The PDK used here is ASAP7 with modified .lib files: the timing, capacitance and power values were changed, while the .lef, .gds and wire RC files are unchanged. All results below are for the modified .lib, and differ from what the original PDK gives.

[config.mk]
export PLATFORM = asap7
export DESIGN_NAME = seg7_mux_counter
export DESIGN_NICKNAME = d
export VERILOG_FILES = /design/src/rtl/seg7_pkg.sv /design/src/rtl/seg7_decode.sv /design/src/rtl/seg7_mux_counter.sv
export SDC_FILE = /design/constraint.sdc
export NUM_CORES = 1
export LEC_CHECK = 0
export BC_NLDM_LIB_FILES = /design/modified/asap7sc7p5t_AO_RVT_FF_nldm_211120.lib /design/modified/asap7sc7p5t_INVBUF_RVT_FF_nldm_220122.lib /design/modified/asap7sc7p5t_OA_RVT_FF_nldm_211120.lib /design/modified/asap7sc7p5t_SIMPLE_RVT_FF_nldm_211120.lib /design/modified/asap7sc7p5t_SEQ_RVT_FF_nldm_220123.lib
export BUFFER_PORTS_ARGS = -buffer_cell BUFx2_ASAP7_75t_R
export CORE_MARGIN = 0.75
export CORE_UTILIZATION = 58
export CORNER = BC
export DETAILED_ROUTE_END_ITERATION = 10
export PLACE_DENSITY = 0.79
export SYNTH_ARGS = -nofsm -noshare
export SYNTH_HDL_FRONTEND = slang
export SYNTH_SLANG_ARGS = --single-unit
export TNS_END_PERCENT = 10
[constraint.sdc]
# times in ps, capacitances in fF
create_clock -name clockIn -period 660 [get_ports clockIn]
set_input_delay 33 -clock clockIn [delete_from_list [all_inputs] [get_ports clockIn]]
set_output_delay 33 -clock clockIn [all_outputs]
set_load 1 [all_outputs]
[src/rtl/seg7_pkg.sv]
// Shared glyph data for the seven-segment counter: hex glyph table in
// active-high {g,f,e,d,c,b,a} form, the blank pattern and a lookup helper.
package seg7_pkg;

   typedef logic [6:0] seg_t;

   // All segments dark (active-high form).
   localparam seg_t SEG_BLANK = 7'h00;

   // Hex glyphs 0..F, active-high, bit order {g,f,e,d,c,b,a}.
   localparam seg_t SEG_GLYPHS [16] = '{
      7'h3F, 7'h06, 7'h5B, 7'h4F,
      7'h66, 7'h6D, 7'h7D, 7'h07,
      7'h7F, 7'h6F, 7'h77, 7'h7C,
      7'h39, 7'h5E, 7'h79, 7'h71
   };

   function automatic seg_t seg7_glyph(input logic [3:0] nibble);
      return SEG_GLYPHS[nibble];
   endfunction

endpackage

[src/rtl/seg7_decode.sv]
// Combinational nibble-to-glyph decoder; output is always active-high,
// the top level applies board polarity.
module seg7_decode
   import seg7_pkg::*;
(
   input  logic       [3:0] nibble,
   input  logic             blank,
   output logic       [6:0] glyph
);

   // Blank overrides the glyph lookup.
   always_comb begin
      glyph = seg7_glyph(nibble);
      if (blank) begin
         glyph = SEG_BLANK;
      end
   end

endmodule

[src/rtl/seg7_mux_counter.sv]
// Multi-digit hex up/down counter with a step prescaler and a multiplexed
// seven-segment display driver (registered segment/dp/digit outputs).
module seg7_mux_counter
   import seg7_pkg::*;
#(
   parameter int DIGITS         = 4,
   parameter int TICK_DIV       = 50000000,
   parameter int SCAN_DIV       = 50000,
   parameter int SEG_ACTIVE_LOW = 1
)
(
   input  logic                  clockIn,
   input  logic                  reset,
   input  logic                  run,
   input  logic                  up_n_down,
   input  logic                  load,
   input  logic [4*DIGITS-1:0]   load_value,
   input  logic                  blank_lz,
   output logic [4*DIGITS-1:0]   count_out,
   output logic                  tick,
   output logic [6:0]            segment7,
   output logic                  dp,
   output logic [DIGITS-1:0]     digit_en
);

   localparam int CNT_W  = 4 * DIGITS;
   localparam int PRE_W  = $clog2(TICK_DIV);
   localparam int SCAN_W = (SCAN_DIV > 1) ? $clog2(SCAN_DIV) : 1;
   localparam int IDX_W  = (DIGITS > 1) ? $clog2(DIGITS) : 1;

   localparam logic [PRE_W-1:0]  PRE_LAST  = PRE_W'(TICK_DIV - 1);
   localparam logic [PRE_W-1:0]  PRE_HALF  = PRE_W'(TICK_DIV / 2);
   localparam logic [SCAN_W-1:0] SCAN_LAST = SCAN_W'(SCAN_DIV - 1);
   localparam logic [IDX_W-1:0]  IDX_LAST  = IDX_W'(DIGITS - 1);

   // Polarity: XOR an active-high value with ACT_LOW to get the pin level.
   localparam logic              ACT_LOW   = (SEG_ACTIVE_LOW != 0);
   localparam logic [6:0]        SEG_OFF   = {7{ACT_LOW}};
   localparam logic [DIGITS-1:0] EN_OFF    = {DIGITS{ACT_LOW}};

   logic [CNT_W-1:0]  count_q,    count_d;
   logic [PRE_W-1:0]  presc_q,    presc_d;
   logic [SCAN_W-1:0] scan_cnt_q, scan_cnt_d;
   logic [IDX_W-1:0]  scan_idx_q, scan_idx_d;
   logic [6:0]        seg_q,      seg_d;
   logic              dp_q,       dp_d;
   logic [DIGITS-1:0] en_q,       en_d;

   logic              tick_now;
   logic [3:0]        nibbles [DIGITS];
   logic [DIGITS-1:0] lz_blank;
   logic [3:0]        sel_nibble;
   logic              sel_blank;
   logic [6:0]        sel_glyph;

   assign tick_now  = (presc_q == PRE_LAST);
   assign tick      = tick_now;
   assign count_out = count_q;
   assign segment7  = seg_q;
   assign dp        = dp_q;
   assign digit_en  = en_q;

   // Per-digit nibble split and leading-zero detection; digit 0 never blanks.
   genvar gi;
   generate
      for (gi = 0; gi < DIGITS; gi++) begin : g_digit
         assign nibbles[gi] = count_q[4*gi +: 4];
         if (gi == 0) begin : g_lsd
            assign lz_blank[gi] = 1'b0;
         end else begin : g_upper
            assign lz_blank[gi] = blank_lz & (count_q[CNT_W-1:4*gi] == '0);
         end
      end
   endgenerate

   assign sel_nibble = nibbles[scan_idx_q];
   assign sel_blank  = lz_blank[scan_idx_q];

   seg7_decode u_decode (
      .nibble (sel_nibble),
      .blank  (sel_blank),
      .glyph  (sel_glyph)
   );

   // Next-state: prescaler, counter step/load, scan slot/index, display image.
   always_comb begin
      presc_d    = tick_now ? '0 : presc_q + PRE_W'(1);
      count_d    = count_q;
      scan_cnt_d = scan_cnt_q + SCAN_W'(1);
      scan_idx_d = scan_idx_q;

      if (load) begin
         count_d = load_value;
         presc_d = '0;
      end else if (tick_now && run) begin
         count_d = up_n_down ? count_q + CNT_W'(1) : count_q - CNT_W'(1);
      end

      if (scan_cnt_q == SCAN_LAST) begin
         scan_cnt_d = '0;
         scan_idx_d = (scan_idx_q == IDX_LAST) ? '0 : scan_idx_q + IDX_W'(1);
      end

      seg_d = sel_glyph ^ SEG_OFF;
      dp_d  = ((scan_idx_q == '0) && (presc_q < PRE_HALF)) ^ ACT_LOW;
      en_d  = (DIGITS'(1) << scan_idx_q) ^ EN_OFF;
   end

   // State and display registers; reset blanks the display and clears counts.
   always_ff @(posedge clockIn) begin
      if (reset) begin
         count_q    <= '0;
         presc_q    <= '0;
         scan_cnt_q <= '0;
         scan_idx_q <= '0;
         seg_q      <= SEG_OFF;
         dp_q       <= ACT_LOW;
         en_q       <= EN_OFF;
      end else begin
         count_q    <= count_d;
         presc_q    <= presc_d;
         scan_cnt_q <= scan_cnt_d;
         scan_idx_q <= scan_idx_d;
         seg_q      <= seg_d;
         dp_q       <= dp_d;
         en_q       <= en_d;
      end
   end

endmodule

[asap7_excerpts/config.mk]
# Some lines of asap7/config.mk
# A value set with ?= is a default, which the design's own settings replace.
export DONT_USE_CELLS          = *x1p*_ASAP7* *xp*_ASAP7*
export DONT_USE_CELLS          += SDF* ICG*
export IO_PLACER_H             ?= M4
export IO_PLACER_V             ?= M5
export MIN_ROUTING_LAYER       ?= M2
export MIN_CLK_ROUTING_LAYER   ?= M4
export MAX_ROUTING_LAYER       ?= M7
[asap7_excerpts/tech.lef]
# Some lines of asap7/lef/asap7_tech_1x_201209.lef
LAYER M1
  TYPE ROUTING ;
  DIRECTION VERTICAL ;
  PITCH 0.036 ;
  WIDTH 0.018 ;
END M1
LAYER M2
  TYPE ROUTING ;
  DIRECTION HORIZONTAL ;
  WIDTH 0.018 ;
  PITCH 0.045 0.036 ;
END M2
LAYER M3
  TYPE ROUTING ;
  DIRECTION VERTICAL ;
  PITCH 0.036 ;
  WIDTH 0.018 ;
END M3
LAYER M4
  TYPE ROUTING ;
  DIRECTION HORIZONTAL ;
  PITCH 0.048 ;
  WIDTH 0.024 ;
END M4
LAYER M5
  TYPE ROUTING ;
  DIRECTION VERTICAL ;
  PITCH 0.048 ;
  WIDTH 0.024 ;
END M5
LAYER M6
  TYPE ROUTING ;
  DIRECTION HORIZONTAL ;
  PITCH 0.064 ;
  WIDTH 0.032 ;
END M6
LAYER M7
  TYPE ROUTING ;
  DIRECTION VERTICAL ;
  PITCH 0.064 ;
  WIDTH 0.032 ;
  TYPE ROUTING ;
  DIRECTION VERTICAL ;
END M7
# Some lines of asap7/lef/asap7sc7p5t_28_R_1x_220121a.lef
SITE asap7sc7p5t
  CLASS CORE ;
  SIZE 0.054 BY 0.270 ;
END asap7sc7p5t
[asap7_excerpts/setRC.tcl]
# Some lines of asap7/setRC.tcl
# kohm/um and fF/um, for estimates until the routed wires are extracted.
set_layer_rc -layer M2 -resistance 4.62311E-02 -capacitance 1.84542E-01
set_layer_rc -layer M3 -resistance 3.63251E-02 -capacitance 1.53955E-01
set_layer_rc -layer M4 -resistance 2.03083E-02 -capacitance 1.89434E-01
set_layer_rc -layer M5 -resistance 1.93005E-02 -capacitance 1.71593E-01
set_layer_rc -layer M6 -resistance 1.18619E-02 -capacitance 1.76146E-01
set_layer_rc -layer M7 -resistance 1.25311E-02 -capacitance 1.47030E-01
set_wire_rc -signal -resistance 3.23151E-02 -capacitance 1.73323E-01
set_wire_rc -clock -resistance 5.13971E-02 -capacitance 1.44549E-01
[asap7_excerpts/modified/cells.lib]
/* modified .lib: these are not the original PDK's values */
/* Excerpt of the modified library that the flow read. Cells: for some kinds of gate, the type with
   the most total area after synthesis of run 1. It also covers part of the worst setup path after
   synthesis of run 1. Some of that path's arcs have their delay table, with only the index points
   near the path's slews and loads. Where several tables fit an arc's edges, the slowest sets its
   delay; tables that set no delay on this path are left out. The other tables are samples, cut to
   their first index points. All files have the units and conditions of the first. Everything else
   is left out. */
/* /design/modified/asap7sc7p5t_AO_RVT_FF_nldm_211120.lib (modified) */
library (asap7sc7p5t_AO_RVT_FF_nldm_211120) {
  delay_model : table_lookup;
  capacitive_load_unit (1,ff);
  leakage_power_unit : "1pW";
  time_unit : "1ps";
  voltage_unit : "1V";
  nom_voltage : 0.77;
  lu_table_template (delay_template_7x7_x1) {
    variable_1 : input_net_transition;
    variable_2 : total_output_net_capacitance;
  }
  cell (AO21x1_ASAP7_75t_R) {
    area : 0.08748;
    leakage_power () {
      value : 62.3315;
    }
    pin (Y) {
      direction : output;
      function : "(A1 * A2) + (B)";
      timing () {
        related_pin : "A1";
        timing_sense : positive_unate;
        timing_type : combinational;
        cell_rise (delay_template_7x7_x1) {
          index_1 ("5, 10");
          index_2 ("0.72, 1.44, 2.88");
          values ( \
            "19.1966, 22.7379, 29.0811", \
            "20.5635, 24.1106, 30.4453" \
          );
        }
      }
    }
    pin (A1) {
      direction : input;
      capacitance : 0.651008;
      rise_capacitance : 0.651008;
      fall_capacitance : 0.642177;
    }
    pin (A2) {
      direction : input;
      capacitance : 0.665882;
      rise_capacitance : 0.665882;
      fall_capacitance : 0.665701;
    }
    pin (B) {
      direction : input;
      capacitance : 0.666186;
      rise_capacitance : 0.658159;
      fall_capacitance : 0.666186;
    }
  }
}
/* /design/modified/asap7sc7p5t_INVBUF_RVT_FF_nldm_220122.lib (modified) */
library (asap7sc7p5t_INVBUF_RVT_FF_nldm_211120) {
  lu_table_template (delay_template_7x7_x1) {
    variable_1 : input_net_transition;
    variable_2 : total_output_net_capacitance;
  }
  cell (BUFx2_ASAP7_75t_R) {
    area : 0.0729;
    leakage_power () {
      value : 64.3642;
    }
    pin (Y) {
      direction : output;
      function : "A";
      timing () {
        related_pin : "A";
        timing_sense : positive_unate;
        timing_type : combinational;
        cell_rise (delay_template_7x7_x1) {
          index_1 ("5, 10, 20");
          index_2 ("1.44, 2.88");
          values ( \
            "16.6829, 19.6895", \
            "18.6875, 21.6865", \
            "22.24, 25.2203" \
          );
        }
      }
    }
    pin (A) {
      direction : input;
      capacitance : 0.796318;
      rise_capacitance : 0.796318;
      fall_capacitance : 0.795854;
    }
  }
  cell (INVx1_ASAP7_75t_R) {
    area : 0.04374;
    leakage_power () {
      value : 35.5517;
    }
    pin (Y) {
      direction : output;
      function : "!A";
      timing () {
        related_pin : "A";
        timing_sense : negative_unate;
        timing_type : combinational;
        cell_rise (delay_template_7x7_x1) {
          index_1 ("5, 10");
          index_2 ("0.72, 1.44, 2.88");
          values ( \
            "6.38359, 8.81087, 13.5639", \
            "8.20021, 10.8778, 15.6094" \
          );
        }
      }
    }
    pin (A) {
      direction : input;
      capacitance : 0.909342;
      rise_capacitance : 0.909292;
      fall_capacitance : 0.909342;
    }
  }
}
/* /design/modified/asap7sc7p5t_OA_RVT_FF_nldm_211120.lib (modified) */
library (asap7sc7p5t_OA_RVT_FF_nldm_211120) {
  lu_table_template (delay_template_7x7_x1) {
    variable_1 : input_net_transition;
    variable_2 : total_output_net_capacitance;
  }
  cell (OA21x2_ASAP7_75t_R) {
    area : 0.10206;
    leakage_power () {
      value : 181.141;
    }
    pin (Y) {
      direction : output;
      function : "(A1 * B) + (A2 * B)";
      timing () {
        related_pin : "A1";
        timing_sense : positive_unate;
        timing_type : combinational;
        cell_rise (delay_template_7x7_x1) {
          index_1 ("5, 10");
          index_2 ("1.44, 2.88, 5.76");
          values ( \
            "20.6719, 24.0166, 29.7458", \
            "22.6035, 25.949, 31.6737" \
          );
        }
      }
    }
    pin (A1) {
      direction : input;
      capacitance : 0.60599;
      rise_capacitance : 0.597918;
      fall_capacitance : 0.60599;
    }
    pin (A2) {
      direction : input;
      capacitance : 0.63552;
      rise_capacitance : 0.63552;
      fall_capacitance : 0.635453;
    }
    pin (B) {
      direction : input;
      capacitance : 0.623595;
      rise_capacitance : 0.623595;
      fall_capacitance : 0.616667;
    }
  }
}
/* /design/modified/asap7sc7p5t_SIMPLE_RVT_FF_nldm_211120.lib (modified) */
library (asap7sc7p5t_SIMPLE_RVT_FF_nldm_250407) {
  lu_table_template (delay_template_7x7) {
    variable_1 : input_net_transition;
    variable_2 : total_output_net_capacitance;
  }
  power_lut_template (power_template_7x7) {
    variable_1 : input_transition_time;
    variable_2 : total_output_net_capacitance;
  }
  cell (AND2x4_ASAP7_75t_R) {
    area : 0.1458;
    pin (Y) {
      direction : output;
      function : "(A * B)";
      timing () {
        related_pin : "B";
        timing_sense : positive_unate;
        timing_type : combinational;
        cell_fall (delay_template_7x7) {
          index_1 ("20, 40");
          index_2 ("2.88, 5.76");
          values ( \
            "26.7324, 29.9912", \
            "33.5844, 37.0211" \
          );
        }
      }
    }
    pin (A) {
      direction : input;
      capacitance : 1.13957;
      rise_capacitance : 1.13957;
      fall_capacitance : 1.11674;
    }
    pin (B) {
      direction : input;
      capacitance : 1.09817;
      rise_capacitance : 1.09622;
      fall_capacitance : 1.09817;
    }
  }
  cell (AND3x1_ASAP7_75t_R) {
    area : 0.08748;
    cell_leakage_power : 99.9476;
    leakage_power () {
      value : 99.9476;
    }
    pin (Y) {
      direction : output;
      function : "(A * B * C)";
      internal_power () {
        related_pin : "C";
        rise_power (power_template_7x7) {
          index_1 ("5, 10");
          index_2 ("0.72, 1.44");
          values ( \
            "0.315049, 0.323604", \
            "0.305759, 0.314222" \
          );
        }
      }
    }
    pin (A) {
      direction : input;
      capacitance : 0.659855;
      rise_capacitance : 0.658946;
      fall_capacitance : 0.659855;
    }
    pin (B) {
      direction : input;
      capacitance : 0.618571;
      rise_capacitance : 0.618571;
      fall_capacitance : 0.607289;
    }
    pin (C) {
      direction : input;
      capacitance : 0.651871;
      rise_capacitance : 0.651871;
      fall_capacitance : 0.639813;
    }
  }
  cell (MAJx2_ASAP7_75t_R) {
    area : 0.13122;
    cell_leakage_power : 193.279;
    leakage_power () {
      value : 193.279;
    }
    pin (Y) {
      direction : output;
      function : "(A * B) + (A * C) + (B * C)";
      timing () {
        related_pin : "A";
        timing_sense : positive_unate;
        timing_type : combinational;
        cell_rise (delay_template_7x7) {
          index_1 ("5, 10");
          index_2 ("1.44, 2.88");
          values ( \
            "31.3146, 36.1594", \
            "34.0362, 38.8736" \
          );
        }
      }
    }
    pin (A) {
      direction : input;
      capacitance : 0.996734;
      rise_capacitance : 0.996734;
      fall_capacitance : 0.996272;
    }
    pin (B) {
      direction : input;
      capacitance : 1.88856;
      rise_capacitance : 1.87187;
      fall_capacitance : 1.88856;
    }
    pin (C) {
      direction : input;
      capacitance : 1.62636;
      rise_capacitance : 1.62251;
      fall_capacitance : 1.62636;
    }
  }
  cell (NAND2x1_ASAP7_75t_R) {
    area : 0.08748;
    cell_leakage_power : 62.7996;
    leakage_power () {
      value : 62.7996;
    }
    pin (Y) {
      direction : output;
      function : "(!A) + (!B)";
      timing () {
        related_pin : "A";
        timing_sense : negative_unate;
        timing_type : combinational;
        cell_rise (delay_template_7x7) {
          index_1 ("5, 10");
          index_2 ("0.72, 1.44, 2.88");
          values ( \
            "15.5874, 19.612, 27.4351", \
            "18.8819, 22.9305, 30.8069" \
          );
        }
      }
    }
    pin (A) {
      direction : input;
      capacitance : 1.20846;
      rise_capacitance : 1.20846;
      fall_capacitance : 1.17075;
    }
    pin (B) {
      direction : input;
      capacitance : 1.21022;
      rise_capacitance : 1.20841;
      fall_capacitance : 1.21022;
    }
  }
  cell (NOR2x1_ASAP7_75t_R) {
    area : 0.08748;
    cell_leakage_power : 64.2221;
    leakage_power () {
      value : 64.2221;
    }
    pin (Y) {
      direction : output;
      function : "(!A * !B)";
      timing () {
        related_pin : "A";
        timing_sense : negative_unate;
        timing_type : combinational;
        cell_rise (delay_template_7x7) {
          index_1 ("5, 10");
          index_2 ("0.72, 1.44, 2.88");
          values ( \
            "9.26698, 11.8471, 16.8934", \
            "10.9315, 13.594, 18.6655" \
          );
        }
      }
    }
    pin (A) {
      direction : input;
      capacitance : 1.30733;
      rise_capacitance : 1.2633;
      fall_capacitance : 1.30733;
    }
    pin (B) {
      direction : input;
      capacitance : 1.32503;
      rise_capacitance : 1.32503;
      fall_capacitance : 1.32268;
    }
  }
  cell (OR3x1_ASAP7_75t_R) {
    area : 0.08748;
    cell_leakage_power : 74.2628;
    leakage_power () {
      value : 74.2628;
    }
    pin (Y) {
      direction : output;
      function : "(A) + (B) + (C)";
    }
    pin (A) {
      direction : input;
      capacitance : 0.882488;
      rise_capacitance : 0.882488;
      fall_capacitance : 0.88083;
    }
    pin (B) {
      direction : input;
      capacitance : 0.827802;
      rise_capacitance : 0.811971;
      fall_capacitance : 0.827802;
    }
    pin (C) {
      direction : input;
      capacitance : 0.872462;
      rise_capacitance : 0.85477;
      fall_capacitance : 0.872462;
    }
  }
  cell (OR4x2_ASAP7_75t_R) {
    area : 0.11664;
    pin (Y) {
      direction : output;
      function : "(A) + (B) + (C) + (D)";
      timing () {
        related_pin : "B";
        timing_sense : positive_unate;
        timing_type : combinational;
        cell_fall (delay_template_7x7) {
          index_1 ("20, 40");
          index_2 ("5.76, 11.52, 23.04");
          values ( \
            "58.4563, 70.5749, 91.478", \
            "64.7065, 76.8739, 97.7829" \
          );
        }
      }
      timing () {
        related_pin : "C";
        timing_sense : positive_unate;
        timing_type : combinational;
        cell_fall (delay_template_7x7) {
          index_1 ("20, 40, 80");
          index_2 ("5.76, 11.52");
          values ( \
            "59.6313, 71.7473", \
            "64.4142, 76.5256", \
            "72.3708, 84.7441" \
          );
        }
      }
    }
    pin (A) {
      direction : input;
      capacitance : 0.886887;
      rise_capacitance : 0.886887;
      fall_capacitance : 0.885337;
    }
    pin (B) {
      direction : input;
      capacitance : 0.82886;
      rise_capacitance : 0.813069;
      fall_capacitance : 0.82886;
    }
    pin (C) {
      direction : input;
      capacitance : 0.825772;
      rise_capacitance : 0.809307;
      fall_capacitance : 0.825772;
    }
    pin (D) {
      direction : input;
      capacitance : 0.850115;
      rise_capacitance : 0.831618;
      fall_capacitance : 0.850115;
    }
  }
  cell (XNOR2x1_ASAP7_75t_R) {
    area : 0.17496;
    pin (Y) {
      direction : output;
      function : "(A * B) + (!A * !B)";
      timing () {
        related_pin : "B";
        timing_sense : positive_unate;
        timing_type : combinational;
        when : "A";
        cell_fall (delay_template_7x7) {
          index_1 ("10, 20, 40");
          index_2 ("0.72, 1.44, 2.88");
          values ( \
            "27.7956, 31.1244, 37.1981", \
            "33.4923, 36.8202, 42.8968", \
            "41.6609, 45.0918, 51.2339" \
          );
        }
      }
    }
    pin (A) {
      direction : input;
      capacitance : 1.86615;
      rise_capacitance : 1.8166;
      fall_capacitance : 1.86615;
    }
    pin (B) {
      direction : input;
      capacitance : 1.88616;
      rise_capacitance : 1.87029;
      fall_capacitance : 1.88616;
    }
  }
  cell (XNOR2x2_ASAP7_75t_R) {
    area : 0.16038;
    cell_leakage_power : 158.996;
    leakage_power () {
      value : 158.996;
    }
    pin (Y) {
      direction : output;
      function : "(A * B) + (!A * !B)";
      internal_power () {
        related_pin : "B";
        rise_power (power_template_7x7) {
          index_1 ("5, 10");
          index_2 ("1.44, 2.88, 5.76");
          values ( \
            "1.65283, 1.67891, 1.70105", \
            "1.63704, 1.66156, 1.68505" \
          );
        }
      }
    }
    pin (A) {
      direction : input;
      capacitance : 1.20129;
      rise_capacitance : 1.19417;
      fall_capacitance : 1.20129;
    }
    pin (B) {
      direction : input;
      capacitance : 1.12592;
      rise_capacitance : 1.12592;
      fall_capacitance : 1.01922;
    }
  }
}
/* /design/modified/asap7sc7p5t_SEQ_RVT_FF_nldm_220123.lib (modified) */
library (asap7sc7p5t_SEQ_RVT_FF_nldm_220123) {
  lu_table_template (delay_template_7x7) {
    variable_1 : input_net_transition;
    variable_2 : total_output_net_capacitance;
  }
  power_lut_template (passive_power_template_7x1) {
    variable_1 : input_transition_time;
  }
  cell (DFFHQNx1_ASAP7_75t_R) {
    area : 0.2916;
    leakage_power () {
      value : 137.135;
    }
    pin (QN) {
      direction : output;
      function : "IQN";
      timing () {
        related_pin : "CLK";
        timing_sense : non_unate;
        timing_type : rising_edge;
        cell_fall (delay_template_7x7) {
          index_1 ("5, 10");
          index_2 ("2.88, 5.76, 11.52");
          values ( \
            "63.5952, 77.151, 99.7607", \
            "65.9353, 79.4896, 102.077" \
          );
        }
      }
    }
    pin (CLK) {
      direction : input;
      capacitance : 0.694273;
      rise_capacitance : 0.688207;
      fall_capacitance : 0.694273;
      internal_power () {
        when : "(!D * !QN)";
        fall_power (passive_power_template_7x1) {
          index_1 ("5, 10, 20");
          values ( \
            "0.948919, 0.94126, 0.934443" \
          );
        }
      }
    }
    pin (D) {
      direction : input;
      capacitance : 0.826395;
      rise_capacitance : 0.826395;
      fall_capacitance : 0.82361;
    }
    ff (IQN,IQNN) {
      clocked_on : "CLK";
      next_state : "!D";
    }
  }
}
Results with the modified .lib:
[Word level (Yosys, flattened, before mapping)]
Memory sizes are Yosys's and may differ from the RTL's.
Index checks and enable logic that the tools add are counted.
Word-level totals
  output and inout port bits: 29
  ROM bits: 112
  logic and storage cells: 50
  register bits: 72
  memories kept: 1
Memory list
  (no name shown): words 16, bits a word 7, read ports 1, clocked after memory_dff 0, write ports 0, line seg7_pkg.sv:19  | return SEG_GLYPHS[nibble];
Operators by class
  $lt $le $gt $ge: 4
  $add $sub $neg: 5
  mux-type cells: 12
  equal/unequal tests: 3
  bitwise gates (word level): 8
  shift operators: 1
  reductions and logical operators: 9
Operators by type and width (number)
  two-way mux 16 bit: 3
  adder 16 x 1 -> 16 bit (second input constant): 2
  adder 26 x 1 -> 26 bit (second input constant): 1
  equality test 26 bit (second input constant): 1
  less-than comparator 26 x 25 -> 1 bit (second input constant): 1
  two-way mux 7 bit: 3
  equality test 16 bit (second input constant): 1
  subtractor 16 x 1 -> 16 bit (second input constant): 1
  logical NOT 12 bit: 1
  binary-select mux 4 bit (select 2 bit): 1
  logical NOT 8 bit: 1
  two-way mux 4 bit: 2
  NOT 7 bit: 1
  greater-or-equal comparator 5 bit (second input constant): 1
  NOT 4 -> 5 bit: 1
  logical NOT 4 bit: 1
  NOT 4 bit: 1
  << shifter 1 x 2 -> 4 bit (first input constant): 1
  bitwise AND 1 bit: 3
  greater-or-equal comparator 3 bit (second input constant): 1
  less-than comparator 2 x 3 -> 1 bit (second input constant): 1
  NOT 2 -> 3 bit: 1
  OR reduction 3 bit: 1
  adder 2 x 1 -> 2 bit (second input constant): 1
  other kinds (9): 10

[Depth between registers and ports, before layout]
Gate-level depths: netlist of run 1.
  word-level depth: 10
  gate-level depth with buffers: 9
  gate-level depth less buffers: 8

[Cells and area by module]
From an unflattened synthesis of run 1, not the netlist that was laid out.
Unflattened totals
  cells, all modules: 511
  area, all modules: 63.817 um2
Modules (own cells, without submodules)
  seg7_mux_counter: area an instance 59.691 um2, instances 1, cells an instance 472, seq. area each 20.995 um2
  seg7_decode: area an instance 4.126 um2, instances 1, cells an instance 39, seq. area each 0.000 um2

[Worst setup path after synthesis of run 1]
No wires, ideal clock.
  path type: register to register
  start: reg presc_q[0]
  end: reg presc_q[25]
  arrival: 424.9 ps
  cell stages (with the launch flop): 8
  library setup time: 13.1 ps
  clock period less this slack: 438.0 ps
  slack: 222.0 ps
  path buffers: 0
  cells stage by stage: DFFHQNx1 > OR5x2 > OR4x2 > OR4x2 > OR3x2 > OR3x2 > XNOR2x1 > AND2x4
Between the ends
  cells in the longest elaborated chain, start to end: 2
RTL lines
  from (decl): line seg7_mux_counter.sv:42  | logic [PRE_W-1:0] presc_q, presc_d;
  from (signal assigned): line seg7_mux_counter.sv:121  | presc_q <= presc_d;
  parallel branches: the longest is 2 deep, another holds adder 26 x 1 -> 26 bit
Parallel ways; which one is timed is not known.
A chain may end at the register's enable or synchronous reset.

[Final worst setup path of run 1]
  start: reg presc_q[0]
  end: reg count_q[6], in the netlist count_out[6]
Between the ends
  cells in the longest elaborated chain, start to end: 3
RTL lines
  equality test 26 bit: line seg7_mux_counter.sv:56  | assign tick_now = (presc_q == PRE_LAST);
  logical AND 1 bit: line seg7_mux_counter.sv:95  | end else if (tick_now && run) begin
  nonzero test 2 bit (no source line)
  to (signal assigned): line seg7_mux_counter.sv:120  | count_q <= count_d;
  to (decl): line seg7_mux_counter.sv:41  | logic [CNT_W-1:0] count_q, count_d;
No other way between the ends.

[Cells and area after synthesis of run 1, for the excerpt's cell types]
Instances and area
  DFFHQNx1: number 72, total area 20.995 um2
  AND3x1: number 46, total area 4.024 um2
  XNOR2x2: number 22, total area 3.528 um2
  AO21x1: number 35, total area 3.062 um2
  NAND2x1: number 34, total area 2.974 um2
  BUFx2: number 31, total area 2.260 um2
  INVx1: number 49, total area 2.143 um2
  OR3x1: number 23, total area 2.012 um2
  OA21x2: number 19, total area 1.939 um2
  NOR2x1: number 21, total area 1.837 um2
  MAJx2: number 2, total area 0.262 um2
  OR4x2: number 2, total area 0.233 um2
  XNOR2x1: number 1, total area 0.175 um2
  AND2x4: number 1, total area 0.146 um2
  types not in the excerpt (23): number 164, total area 18.619 um2
  all cells: number 522, total area 64.210 um2

[Slew, load and delay along the worst setup path after synthesis of run 1]
No wires, ideal clock.
Start of the path
  path type: register to register
  launch clock arrival: 0.0 ps
Arcs
  DFFHQNx1: pins CLK -> QN, edges rise -> fall, input transition 0.0 ps, fanout 5, load capacitance 4.51 fF, arc delay 68.9 ps, arrival at the output 68.9 ps
  OR5x2: pins A -> Y, edges fall -> fall, input transition 49.5 ps, fanout 6, load capacitance 6.06 fF, arc delay 74.7 ps, arrival at the output 143.6 ps
  OR4x2: pins C -> Y, edges fall -> fall, input transition 37.6 ps, fanout 7, load capacitance 5.89 fF, arc delay 64.1 ps, arrival at the output 207.7 ps
  OR4x2: pins B -> Y, edges fall -> fall, input transition 34.4 ps, fanout 8, load capacitance 7.48 fF, arc delay 66.6 ps, arrival at the output 274.3 ps
  OR3x2: pins C -> Y, edges fall -> fall, input transition 39.5 ps, fanout 4, load capacitance 3.55 fF, arc delay 47.9 ps, arrival at the output 322.2 ps
  OR3x2: pins C -> Y, edges fall -> fall, input transition 23.1 ps, fanout 2, load capacitance 2.49 fF, arc delay 41.8 ps, arrival at the output 364.0 ps
  XNOR2x1: pins B -> Y, edges fall -> fall, input transition 19.6 ps, fanout 1, load capacitance 1.10 fF, arc delay 35.0 ps, arrival at the output 399.0 ps
  AND2x4: pins B -> Y, edges fall -> fall, input transition 24.6 ps, fanout 1, load capacitance 0.82 fF, arc delay 26.0 ps, arrival at the output 424.9 ps
End of the path
  arrival: 424.9 ps
  required time: 646.9 ps
  slack: 222.0 ps

Results with the modified .lib:
==> results of run 1 <==
[metal layers]
metal  vias to the layer above  GRT usage
M1                        1892          -
M2                        2531      0.241
M3                         258      0.193
M4                          35     0.0261
M5                           0     0.0259
M6                           0          0
M7                           -          0
[registers in the layout, indices dropped and copies added, names as in the netlist]
name        cells
digit_en        4
count_out      16
scan_cnt_q     16
segment7        7
presc_q        26
dp              1
scan_idx_q      2
[final cells by class]
class | instances | area (µm²) | share of cell area
well taps | 76 | 2.22 | 0.0316
flip-flops and latches | 72 | 21.0 | 0.299
clock inverters | 4 | 0.583 | 0.00832
repair buffers | 55 | 4.02 | 0.0574
multi-input cells | 370 | 38.8 | 0.553
inverters | 49 | 2.14 | 0.0306
clock buffers | 12 | 1.36 | 0.0193
[final timing paths]
path | from | end
worst max-delay path | presc_q[0] | count_out[6]
worst min-delay path | load_value[3] | count_out[3]
worst max register to register | presc_q[0] | count_out[6]
worst min register to register | presc_q[2] | presc_q[2]
[cells in the mapped netlist, drive strengths merged (2+ instances only)]
cell type  instances
OR2               18
OR3               28
AO221             10
XNOR2             23
NOR2              21
NAND2             34
INV               49
BUF               31
OAI21              8
MAJ                2
AND2              38
AND3              46
NOR3               6
AO22               2
AOI21              5
OA21              19
OR4               18
XOR2               5
AND4              17
AOI221             3
AND5               7
OA211             13
AO21              35
DFFHQN            72
OR5                6
OAI22              2
[worst max-delay path, delay by kind of cell, from the launching register on]
kind	cells	cell delay (ps)
AND/OR/NAND/NOR	4	279
AO/OA/AOI/OAI	3	105
flip-flops	1	88
[repair_timing]
| action | in CTS | in global routing |
|---|---|---|
| endpoints found under the setup margin | 0 | 0 |
| resized for setup | 0 | 0 |
| hold buffers | 4 | 0 |
| hold endpoints to repair | 3 | 0 |
[cells by family after synthesis]
| group | count (synthesis) | synth area share |
|---|---|---|
| xor+xnor | 28 | 0.0702 |
| simple gates | 239 | 0.351 |
| fa+ha+maj | 3 | 0.00727 |
| flops | 72 | 0.327 |
| compound gates | 100 | 0.176 |
| buf+inv | 80 | 0.0686 |
[power breakdown]
| group | switching (mW) | internal [mW] |
|---|---|---|
| registers | 0.00963 | 0.220 |
| logic | 0.0328 | 0.0428 |
| clock network | 0.0820 | 0.0714 |
| total | 0.124 | 0.334 |
==> metrics.md, run 1 <==
| Metric | Value |
|---|---|
| Worst hold path class | `in -> reg` |
| Status | `complete, no violations` |
| Routed M2 length | `481 µm` |
| Root Buffer Master | `BUFx2` |
| Finished Cell Area | `70.1 µm²` |
| Crit path DAT | `549 ps` |
| Shortest period the worst path allows | `478 ps` |
| Leak pwr | `48.8 nW` |
| Initial drt markers | `105` |
| Via count | `4716` |
| Final #Nets | `580` |
| Starting Density | `0.597` |
| Via/cell ratio | `7.39` |
| DP HPWL | `851 µm` |
| Clock Pin Slew Worst Setup and Hold Paths | `49 ps` |
| R2R depth | `7` |
| CTS HTree Levels | `3` |
| Worst path cell trace | `OR5x2 > NOR3x1 > AND5x1 > NOR2x1 > AO21x1 > AO21x1 > OA211x2` |
| Setup CP Type | `reg -> reg` |
| Library cells used by synthesis | `37` |
| CTS tree | `built` |
| Share of cells above drive strength 1 | `0.352` |
| Syn avg cell area | `0.123 µm²` |
| Routed WL | `1180 µm` |
| Antenna Cells | `0` |
| Top Layer Used | `M5` |
| Cell mode on critical path | `AO21x1` |
| Final core utilization | `0.652` |
| Slew headroom | `0.336` |
| Number of global-route vias before repair | `4281` |
| Fin Hold WS | `6.16 ps` |
| Post-DP Area | `67.9 µm²` |
| Final setup skew | `8.04 ps` |
| Hold Path Stages | `4` |
| Final setup violation count | `0` |
| CP max FO | `13` |
| Die Height | `12.0 µm` |
| Fill cell count | `567` |
| Required @ worst endpoint | `731 ps` |
| Setup ws final | `182 ps` |
| Net count after synthesis | `545` |
| PD cells | `6540 nW/µm²` |
| Clk sink count | `72` |
| Antenna Nets Post-Route | `0` |
| First-pass GRT wire length | `1950 µm` |
| Critical Path End Type | `flip-flop` |
| Residual DRC | `0` |
| Die W | `12.0 µm` |
| Total of max-cap violations | `0` |
| Dpl cells | `618` |
| Setup bufs post-CTS | `0` |
| Total CTS buffers | `9` |
| Async S/R FF share, synth | `0` |
| Startpoint types | `flip-flop` |
| Finished Layout Cells | `638` |
| Row count | `38` |
| CP max stage delay | `102 ps` |
| YS warnings | `1` |
| Top area cells in the synthesized netlist | `DFFHQNx1 33%, AND3x1 6.3%, XNOR2x2 5.5%, AND2x2 5.0%, AO21x1 4.8%` |
| GRT Residual Overflow | `0` |
| Synthesis-stage register bit count | `72` |
| Final hold vios | `0` |
| RD Place Congestion | `0.556` |
| Most frequent cells in the layout | `72 x DFFHQNx1, 63 x BUFx2, 49 x INVx1` |
| Die area | `145 µm²` |
| Pre-antenna DRT Iters | `3` |
| Wire length on M4 | `103 µm` |
| Synth Cell Area | `64.2 µm²` |
| Worst Max-Slew Pin Slew | `213 ps` |
| M3 wire len | `571 µm` |
| Fin. max-slew vios | `0` |
| Area share of the largest cell type after synthesis | `0.327` |
| Port bufs | `50` |
| Clock Latency Late Sink | `74 ps` |
| Layout area overhead | `9.22%` |
| Leading cell type in the layout, fill and taps excluded | `DFFHQNx1` |
| IO Pins | `51` |
| Seq/Total Area, Yosys | `0.327` |
| Pre-CTS setup slack | `186 ps` |
| Fin crit share | `0.724` |
| Largest net degree at the start of global routing | `30` |
| Primary FF master, synth | `DFFHQNx1` |
| Max frequency | `2.09 GHz` |
| Worst vdd ir | `0.00352 V` |
| Clock tree buffer depth | `2` |
| Core area | `107 µm²` |
| Synth Instances | `522` |
| Drt wl/cell | `1.85 µm` |
| R2R Setup Slk | `182 ps` |
| GRT Util Overall | `0.0997` |
| RSZ-0062 raised after global routing | `no` |
| Final setup TNS | `0 ps` |
| Worst path slowest cell | `AND5x1` |
| Synth area leader | `DFFHQNx1` |
| Overall power | `459 µW` |
Note: power is estimated with default switching activity, not from simulation.
==> inputs of run 2 (changes only) <==
--- a/config.mk
+++ b/config.mk
@@ -8,10 +8,10 @@
 export BC_NLDM_LIB_FILES = /design/modified/asap7sc7p5t_AO_RVT_FF_nldm_211120.lib /design/modified/asap7sc7p5t_INVBUF_RVT_FF_nldm_220122.lib /design/modified/asap7sc7p5t_OA_RVT_FF_nldm_211120.lib /design/modified/asap7sc7p5t_SIMPLE_RVT_FF_nldm_211120.lib /design/modified/asap7sc7p5t_SEQ_RVT_FF_nldm_220123.lib
 export BUFFER_PORTS_ARGS = -buffer_cell BUFx2_ASAP7_75t_R
 export CORE_MARGIN = 0.75
-export CORE_UTILIZATION = 58
+export CORE_UTILIZATION = 54
 export CORNER = BC
 export DETAILED_ROUTE_END_ITERATION = 10
-export PLACE_DENSITY = 0.79
+export PLACE_DENSITY = 0.78
 export SYNTH_ARGS = -nofsm -noshare
 export SYNTH_HDL_FRONTEND = slang
 export SYNTH_SLANG_ARGS = --single-unit
==> constraint.sdc (replaced) <==
# times in ps, capacitances in fF
create_clock -name clockIn -period 410 [get_ports clockIn]
set_input_delay 20.5 -clock clockIn [delete_from_list [all_inputs] [get_ports clockIn]]
set_output_delay 20.5 -clock clockIn [all_outputs]
set_load 1 [all_outputs]
Results with the modified .lib:
==> run 2 against run 1 <==
- critical endpoint is now scan_cnt_q[15]
- critical path depth did not move
- sequential power increased by 58%
- fmax increased by 19%
- non-clock buffer count rose by 40
- via count grew 3.2%
==> metrics.md, run 2 (synthesis results as in run 1) <==
| Metric | Value |
|---|---|
| Pre-antenna DRT Iters | `4` |
| Leading cell type in the layout, fill and taps excluded | `DFFHQNx1` |
| Drt wl/cell | `1.77 µm` |
| Max frequency | `2.50 GHz` |
| DP HPWL | `892 µm` |
| First-pass GRT wire length | `1960 µm` |
| Antenna Cells | `0` |
| Clock Latency Late Sink | `69 ps` |
| Via/cell ratio | `7.15` |
| Die area | `154 µm²` |
| Starting Density | `0.548` |
| Leak pwr | `52.0 nW` |
| Critical Path End Type | `flip-flop` |
| Worst vdd ir | `0.00594 V` |
| CP max stage delay | `72 ps` |
| Routed WL | `1200 µm` |
| Root Buffer Master | `BUFx4` |
| Total of max-cap violations | `0` |
| Final setup violation count | `0` |
| Setup CP Type | `reg -> reg` |
| Fin crit share | `0.976` |
| Via count | `4868` |
| Final #Nets | `620` |
| IO Pins | `51` |
| Max reg flops | `26` |
| Clock tree buffer depth | `2` |
| Crit path DAT | `455 ps` |
| Die Height | `12.4 µm` |
| Worst hold path class | `in -> reg` |
| Share of cells above drive strength 1 | `0.396` |
| GRT Residual Overflow | `0` |
| CTS HTree Levels | `3` |
| Required @ worst endpoint | `465 ps` |
| Biggest register | `presc_q` |
| Worst Max-Slew Pin Slew | `133 ps` |
| Port bufs | `50` |
| Fin. max-slew vios | `0` |
| CP max FO | `5` |
| Clock Pin Slew Worst Setup and Hold Paths | `28 ps` |
| Overall power | `720 µW` |
| Number of global-route vias before repair | `4407` |
| Largest net degree at the start of global routing | `29` |
| Startpoint types | `flip-flop` |
| Slew headroom | `0.584` |
| Initial drt markers | `119` |
| Row count | `40` |
| Most frequent cells in the layout | `72 x DFFHQNx1, 62 x BUFx2, 49 x INVx1` |
| Clk sink count | `72` |
| PD cells | `9820 nW/µm²` |
| Worst path cell trace | `OR5x1 > OR4x1 > OR3x2 > OR4x1 > OR3x1 > XNOR2x2 > AND2x2` |
| Worst path slowest cell | `DFFHQNx1` |
| GRT Util Overall | `0.0981` |
| Final hold vios | `0` |
| Final setup skew | `5.00 ps` |
| RSZ-0062 raised after global routing | `no` |
| Status | `complete, no violations` |
| Residual DRC | `0` |
| Total CTS buffers | `9` |
| Shortest period the worst path allows | `400 ps` |
| Antenna Nets Post-Route | `0` |
| Die W | `12.4 µm` |
| Fill cell count | `632` |
| Layout area overhead | `14.3%` |
| Cell mode on critical path | `OR4x1` |
| Core area | `117 µm²` |
| Pre-CTS setup slack | `7.09 ps` |
| CTS tree | `built` |
| RD Place Congestion | `0.556` |
| Setup ws final | `9.81 ps` |
-- run 2: worst paths after layout --
path                 startpoint              to  slack (ps)  cells after the start
setup / recovery  scan_cnt_q[4]  scan_cnt_q[15]          10                      7
hold / removal    load_value[4]    count_out[4]           4                      4
setup reg to reg  scan_cnt_q[4]  scan_cnt_q[15]          10                      7
hold reg to reg      presc_q[8]      presc_q[8]          83                      2
-- run 2: critical path: cells and delay by family, from the launching register on --
| kind | cells | cell delay (ps) |
|---|---|---|
| XOR/XNOR | 1 | 45 |
| flip-flops | 1 | 72 |
| AND/OR/NAND/NOR | 6 | 268 |
-- run 2: what timing repair did --
action / 4_1_cts / 5_1_grt
setup endpoints to repair: 0 / 1
hold buffers: 6 / 5
setup buffers: 0 / 1
gates resized for setup: 0 / 1
hold endpoints to repair: 11 / 5
-- run 2: final cells by class --
cell class / instances / area, µm² / share of cell area
clock inverter: 4 / 0.365 / 0.00497
multi-input combinational: 370 / 38.8 / 0.529
timing repair buffer: 95 / 7.54 / 0.103
inverter: 49 / 2.14 / 0.0292
tap: 80 / 2.33 / 0.0318
clock buffer: 11 / 1.17 / 0.0159
sequential: 72 / 21.0 / 0.286
-- run 2: per-stage QoR --
step / hold WS (ps) / area [µm²] / setup TNS, ps / utilization / instances
floorplan: 41.5 / 64.2 / -91.9 / - / 522
global placement: 57.8 / 70.9 / 0 / 0.605 / 654
detailed placement: 58.3 / 70.9 / 0 / 0.605 / 654
CTS: 0.352 / 72.9 / 0 / 0.622 / 675
global route: 1.31 / 73.4 / 0 / 0.626 / 681
finish: 3.81 / 73.4 / 0 / 0.626 / 681
-- run 2: power by group --
group | internal (mW) | switching, mW | leakage, nW | total (mW)
sequential | 0.353 | 0.0115 | 10.5 | 0.364
clock | 0.0946 | 0.127 | 0.954 | 0.222
combinational | 0.0758 | 0.0587 | 40.6 | 0.135
-- run 2: layer usage --
metal	global-route usage	part of all wire	vias to the layer above	wire length, µm
M4	0.0277	0.089	43	107
M7	0	0	-	0
M3	0.186	0.48	279	577
M2	0.235	0.40	2575	482
M6	0	0	0	0
M5	0.0332	0.029	0	35
M1	-	-	1971	-
==> inputs of run 3 (changes only) <==
--- a/config.mk
+++ b/config.mk
@@ -10,9 +10,12 @@
 export CORE_MARGIN = 0.75
 export CORE_UTILIZATION = 54
 export CORNER = BC
+export CTS_CLUSTER_DIAMETER = 25
 export DETAILED_ROUTE_END_ITERATION = 10
 export PLACE_DENSITY = 0.78
 export SYNTH_ARGS = -nofsm -noshare
 export SYNTH_HDL_FRONTEND = slang
+export SYNTH_HIERARCHICAL = 1
+export SYNTH_MINIMUM_KEEP_SIZE = 0
 export SYNTH_SLANG_ARGS = --single-unit
 export TNS_END_PERCENT = 10
Results with the modified .lib:
==> run 3 against run 2 <==
- sequential power about the same
- cell area up 0.58%
- clock skew about the same
- flip-flop and latch count unchanged
- cell count up 0.44%
- via count about the same
- combinational power up 10%
- global-route usage about the same
- synthesized area down 0.61%
- worst hold slack worse by 0.92 ps
- first-iteration DRC count up 16%
- clock power up 4%
==> metrics.md, run 3 <==
| Metric | Value |
|---|---|
| R2R Setup Slk | `10 ps` |
| Total of max-cap violations | `0` |
| Async S/R FF share, synth | `0` |
| CTS resizes | `0` |
| Hold Path Sink | `count_out[12]` |
| Setup CP Type | `reg -> reg` |
| Clock Latency Late Sink | `69 ps` |
| Biggest register | `presc_q` |
| Fill cell count | `583` |
| Top post-synthesis cells by count | `72 x DFFHQNx1, 52 x INVx1, 50 x NAND2x1` |
| Critical Path End Type | `flip-flop` |
| Final hold vios | `0` |
| Comb power frac | `0.200` |
| Drt wl/cell | `1.75 µm` |
| Die area | `153 µm²` |
| Power share of the sequential group | `0.488` |
| Antenna Nets Post-Route | `0` |
| Routed WL | `1200 µm` |
| Wire length on M4 | `112 µm` |
| Top-count cell post-synth | `DFFHQNx1` |
| Worst Hold Launch | `run` |
| CTS HTree Levels | `3` |
| R2r endpoint | `scan_cnt_q[15]` |
| Share of cells above drive strength 1 | `0.409` |
| Largest net degree at the start of global routing | `26` |
| CTS tree | `built` |
| P_sw | `200 µW` |
| Pre-CTS setup slack | `9.90 ps` |
| GRT Residual Overflow | `0` |
| Die Height | `12.4 µm` |
| Clock Pin Slew Worst Setup and Hold Paths | `29 ps` |
| Clock power share | `0.311` |
| Worst r2r src | `scan_cnt_q[3]` |
| Initial drt markers | `138` |
| Net count after synthesis | `534` |
| Antenna Cells | `0` |
| Status | `complete, no violations` |
| Required @ worst endpoint | `465 ps` |
| RD Place Congestion | `0.567` |
| Layout area overhead | `15.6%` |
| Multi-input logic area | `38.0 µm²` |
| Routed M2 length | `469 µm` |
| Die W | `12.4 µm` |
| RSZ-0062 raised after global routing | `no` |
| Total CTS buffers | `9` |
| Max reg flops | `26` |
| Startpoint types | `flip-flop` |
| Synthesis-stage register bit count | `72` |
| Final setup violation count | `0` |
| GRT Util Overall | `0.0982` |
| Row count | `40` |
| Worst vdd ir | `0.00519 V` |
| Final core utilization | `0.629` |
| CP max FO | `5` |
| Worst Max-Slew Pin Slew | `113 ps` |
| Primary FF master, synth | `DFFHQNx1` |
| Port bufs | `50` |
| IO Pins | `51` |
| Synth Instances | `511` |
| Hold Path Stages | `3` |
| PD cells | `10100 nW/µm²` |
| Finished Cell Area | `73.8 µm²` |
| Worst hold path class | `in -> reg` |
| Area share of the largest cell type after synthesis | `0.329` |
| Library cells used by synthesis | `50` |
| Starting Density | `0.544` |
| Root Buffer Master | `BUFx4` |
| Synth Cell Area | `63.8 µm²` |
| Number of global-route vias before repair | `4538` |
| Most frequent cells in the layout | `72 x DFFHQNx1, 65 x BUFx2, 52 x INVx1` |
| Synth area leader | `DFFHQNx1` |
| Leak pwr | `51.5 nW` |
| Pre-antenna DRT Iters | `4` |
| Fin crit share | `0.976` |
| Final setup skew | `4.97 ps` |
| R2R depth | `7` |
| Clock tree buffer depth | `2` |
| Clk sink count | `72` |
| Slew headroom | `0.646` |
| Max frequency | `2.50 GHz` |
| First-pass GRT wire length | `1980 µm` |
| Crit path DAT | `455 ps` |
| Sw Share | `0.270` |
| Final #Nets | `623` |
| DP HPWL | `890 µm` |
| Post-DP Area | `71.0 µm²` |
| M3 wire len | `589 µm` |
| Top area cells in the synthesized netlist | `DFFHQNx1 33%, NAND2x1 6.9%, AND3x1 6.0%, AO21x1 4.4%, OA211x2 4.0%` |
| YS warnings | `33` |
| Reg area | `21.0 µm²` |
| Via/cell ratio | `7.12` |
| Residual DRC | `0` |
| Via count | `4870` |
| Syn avg cell area | `0.125 µm²` |
| Shortest period the worst path allows | `400 ps` |
| Fin. max-slew vios | `0` |
| Int Power | `542 µW` |
| Leading cell type in the layout, fill and taps excluded | `DFFHQNx1` |
| Core area | `117 µm²` |
| Seq/Total Area, Yosys | `0.329` |
| Setup ws final | `9.64 ps` |
-- run 3: cell count changes in the layout (fill, tap and decap cells not counted), sizes merged, moves of 5 or more --
cell   delta
NAND2    +17
AND2     -15
BUF      +12
NOR2     -10
OA211     +9
XNOR2     -6
INV       +5
-- run 3: kinds of logic after synthesis --
logic type	after synthesis	share of synthesized area
AO/OA/AOI/OAI	102	0.183
AND/OR/NAND/NOR	226	0.340
buffers and inverters	83	0.0763
adder cells (fa/ha/maj)	2	0.00525
flip-flops	72	0.329
XOR/XNOR	26	0.0658
-- run 3: timing repair --
action / 4_1_cts / 5_1_grt
setup endpoints to repair: 0 / 2
setup buffers: 0 / 1
endpoints found under the hold margin: 15 / 0
hold buffers: 15 / 0
-- run 3: critical path: stages (launching register included) --
cell and delay, ps:
DFFHQNx1 66, OR5x1 57, OR4x1 55, OR5x1 59, OR3x1 42, OR2x2 34
XOR2x2 49, AND2x2 23
-- run 3: power groups by stage --
stage	Combinational (mW)	Clock, mW	Sequential [mW]
final	0.149	0.231	0.362
after global routing	0.154	0.241	0.363
after CTS	0.147	0.232	0.362
after detailed placement	0.143	0	0.376
after global placement	0.142	0	0.376
after floorplan	0.117	0	0.374
-- run 3: layer usage --
layer	vias to the layer above	GRT usage	share of wire
M1	1969	-	-
M2	2594	0.226	0.39
M3	262	0.202	0.49
M4	45	0.0269	0.093
M5	0	0.0232	0.022
M6	0	0	0
M7	-	0	0
-- run 3: worst max-delay path by stage --
stage / slack [ps] / to / startpoint / cells after the start
6_report: 10 / scan_cnt_q[15] / scan_cnt_q[3] / 7
5_1_grt: 0.6 / scan_cnt_q[15] / scan_cnt_q[3] / 7
4_1_cts: 5 / count_out[12] / count_out[0] / 8
3_3_place_gp: 15 / scan_cnt_q[15] / scan_cnt_q[4] / 7
2_1_floorplan: -33 / presc_q[25] / presc_q[0] / 8
3_5_place_dp: 10 / scan_cnt_q[15] / scan_cnt_q[4] / 7
-- run 3: stage by stage --
| stage | TNS [ps] | std cells | total power, mW | hold slack, ps |
|---|---|---|---|---|
| 2_1_floorplan | -100 | 511 | 0.490 | 30.3 |
| 3_3_place_gp | 0 | 653 | 0.517 | 49.1 |
| 3_5_place_dp | 0 | 653 | 0.519 | 49.1 |
| 4_1_cts | 0 | 683 | 0.741 | 0.139 |
| 5_1_grt | 0 | 684 | 0.757 | 0.592 |
| 6_report | 0 | 684 | 0.742 | 2.88 |
-- run 3: final cells by class --
type | instances | area share
inverters | 54 | 0.0328
well taps | 80 | 0.0316
multi-input cells | 356 | 0.514
repair buffers | 107 | 0.115
flip-flops and latches | 72 | 0.285
clock buffers | 11 | 0.0172
clock inverters | 4 | 0.00474
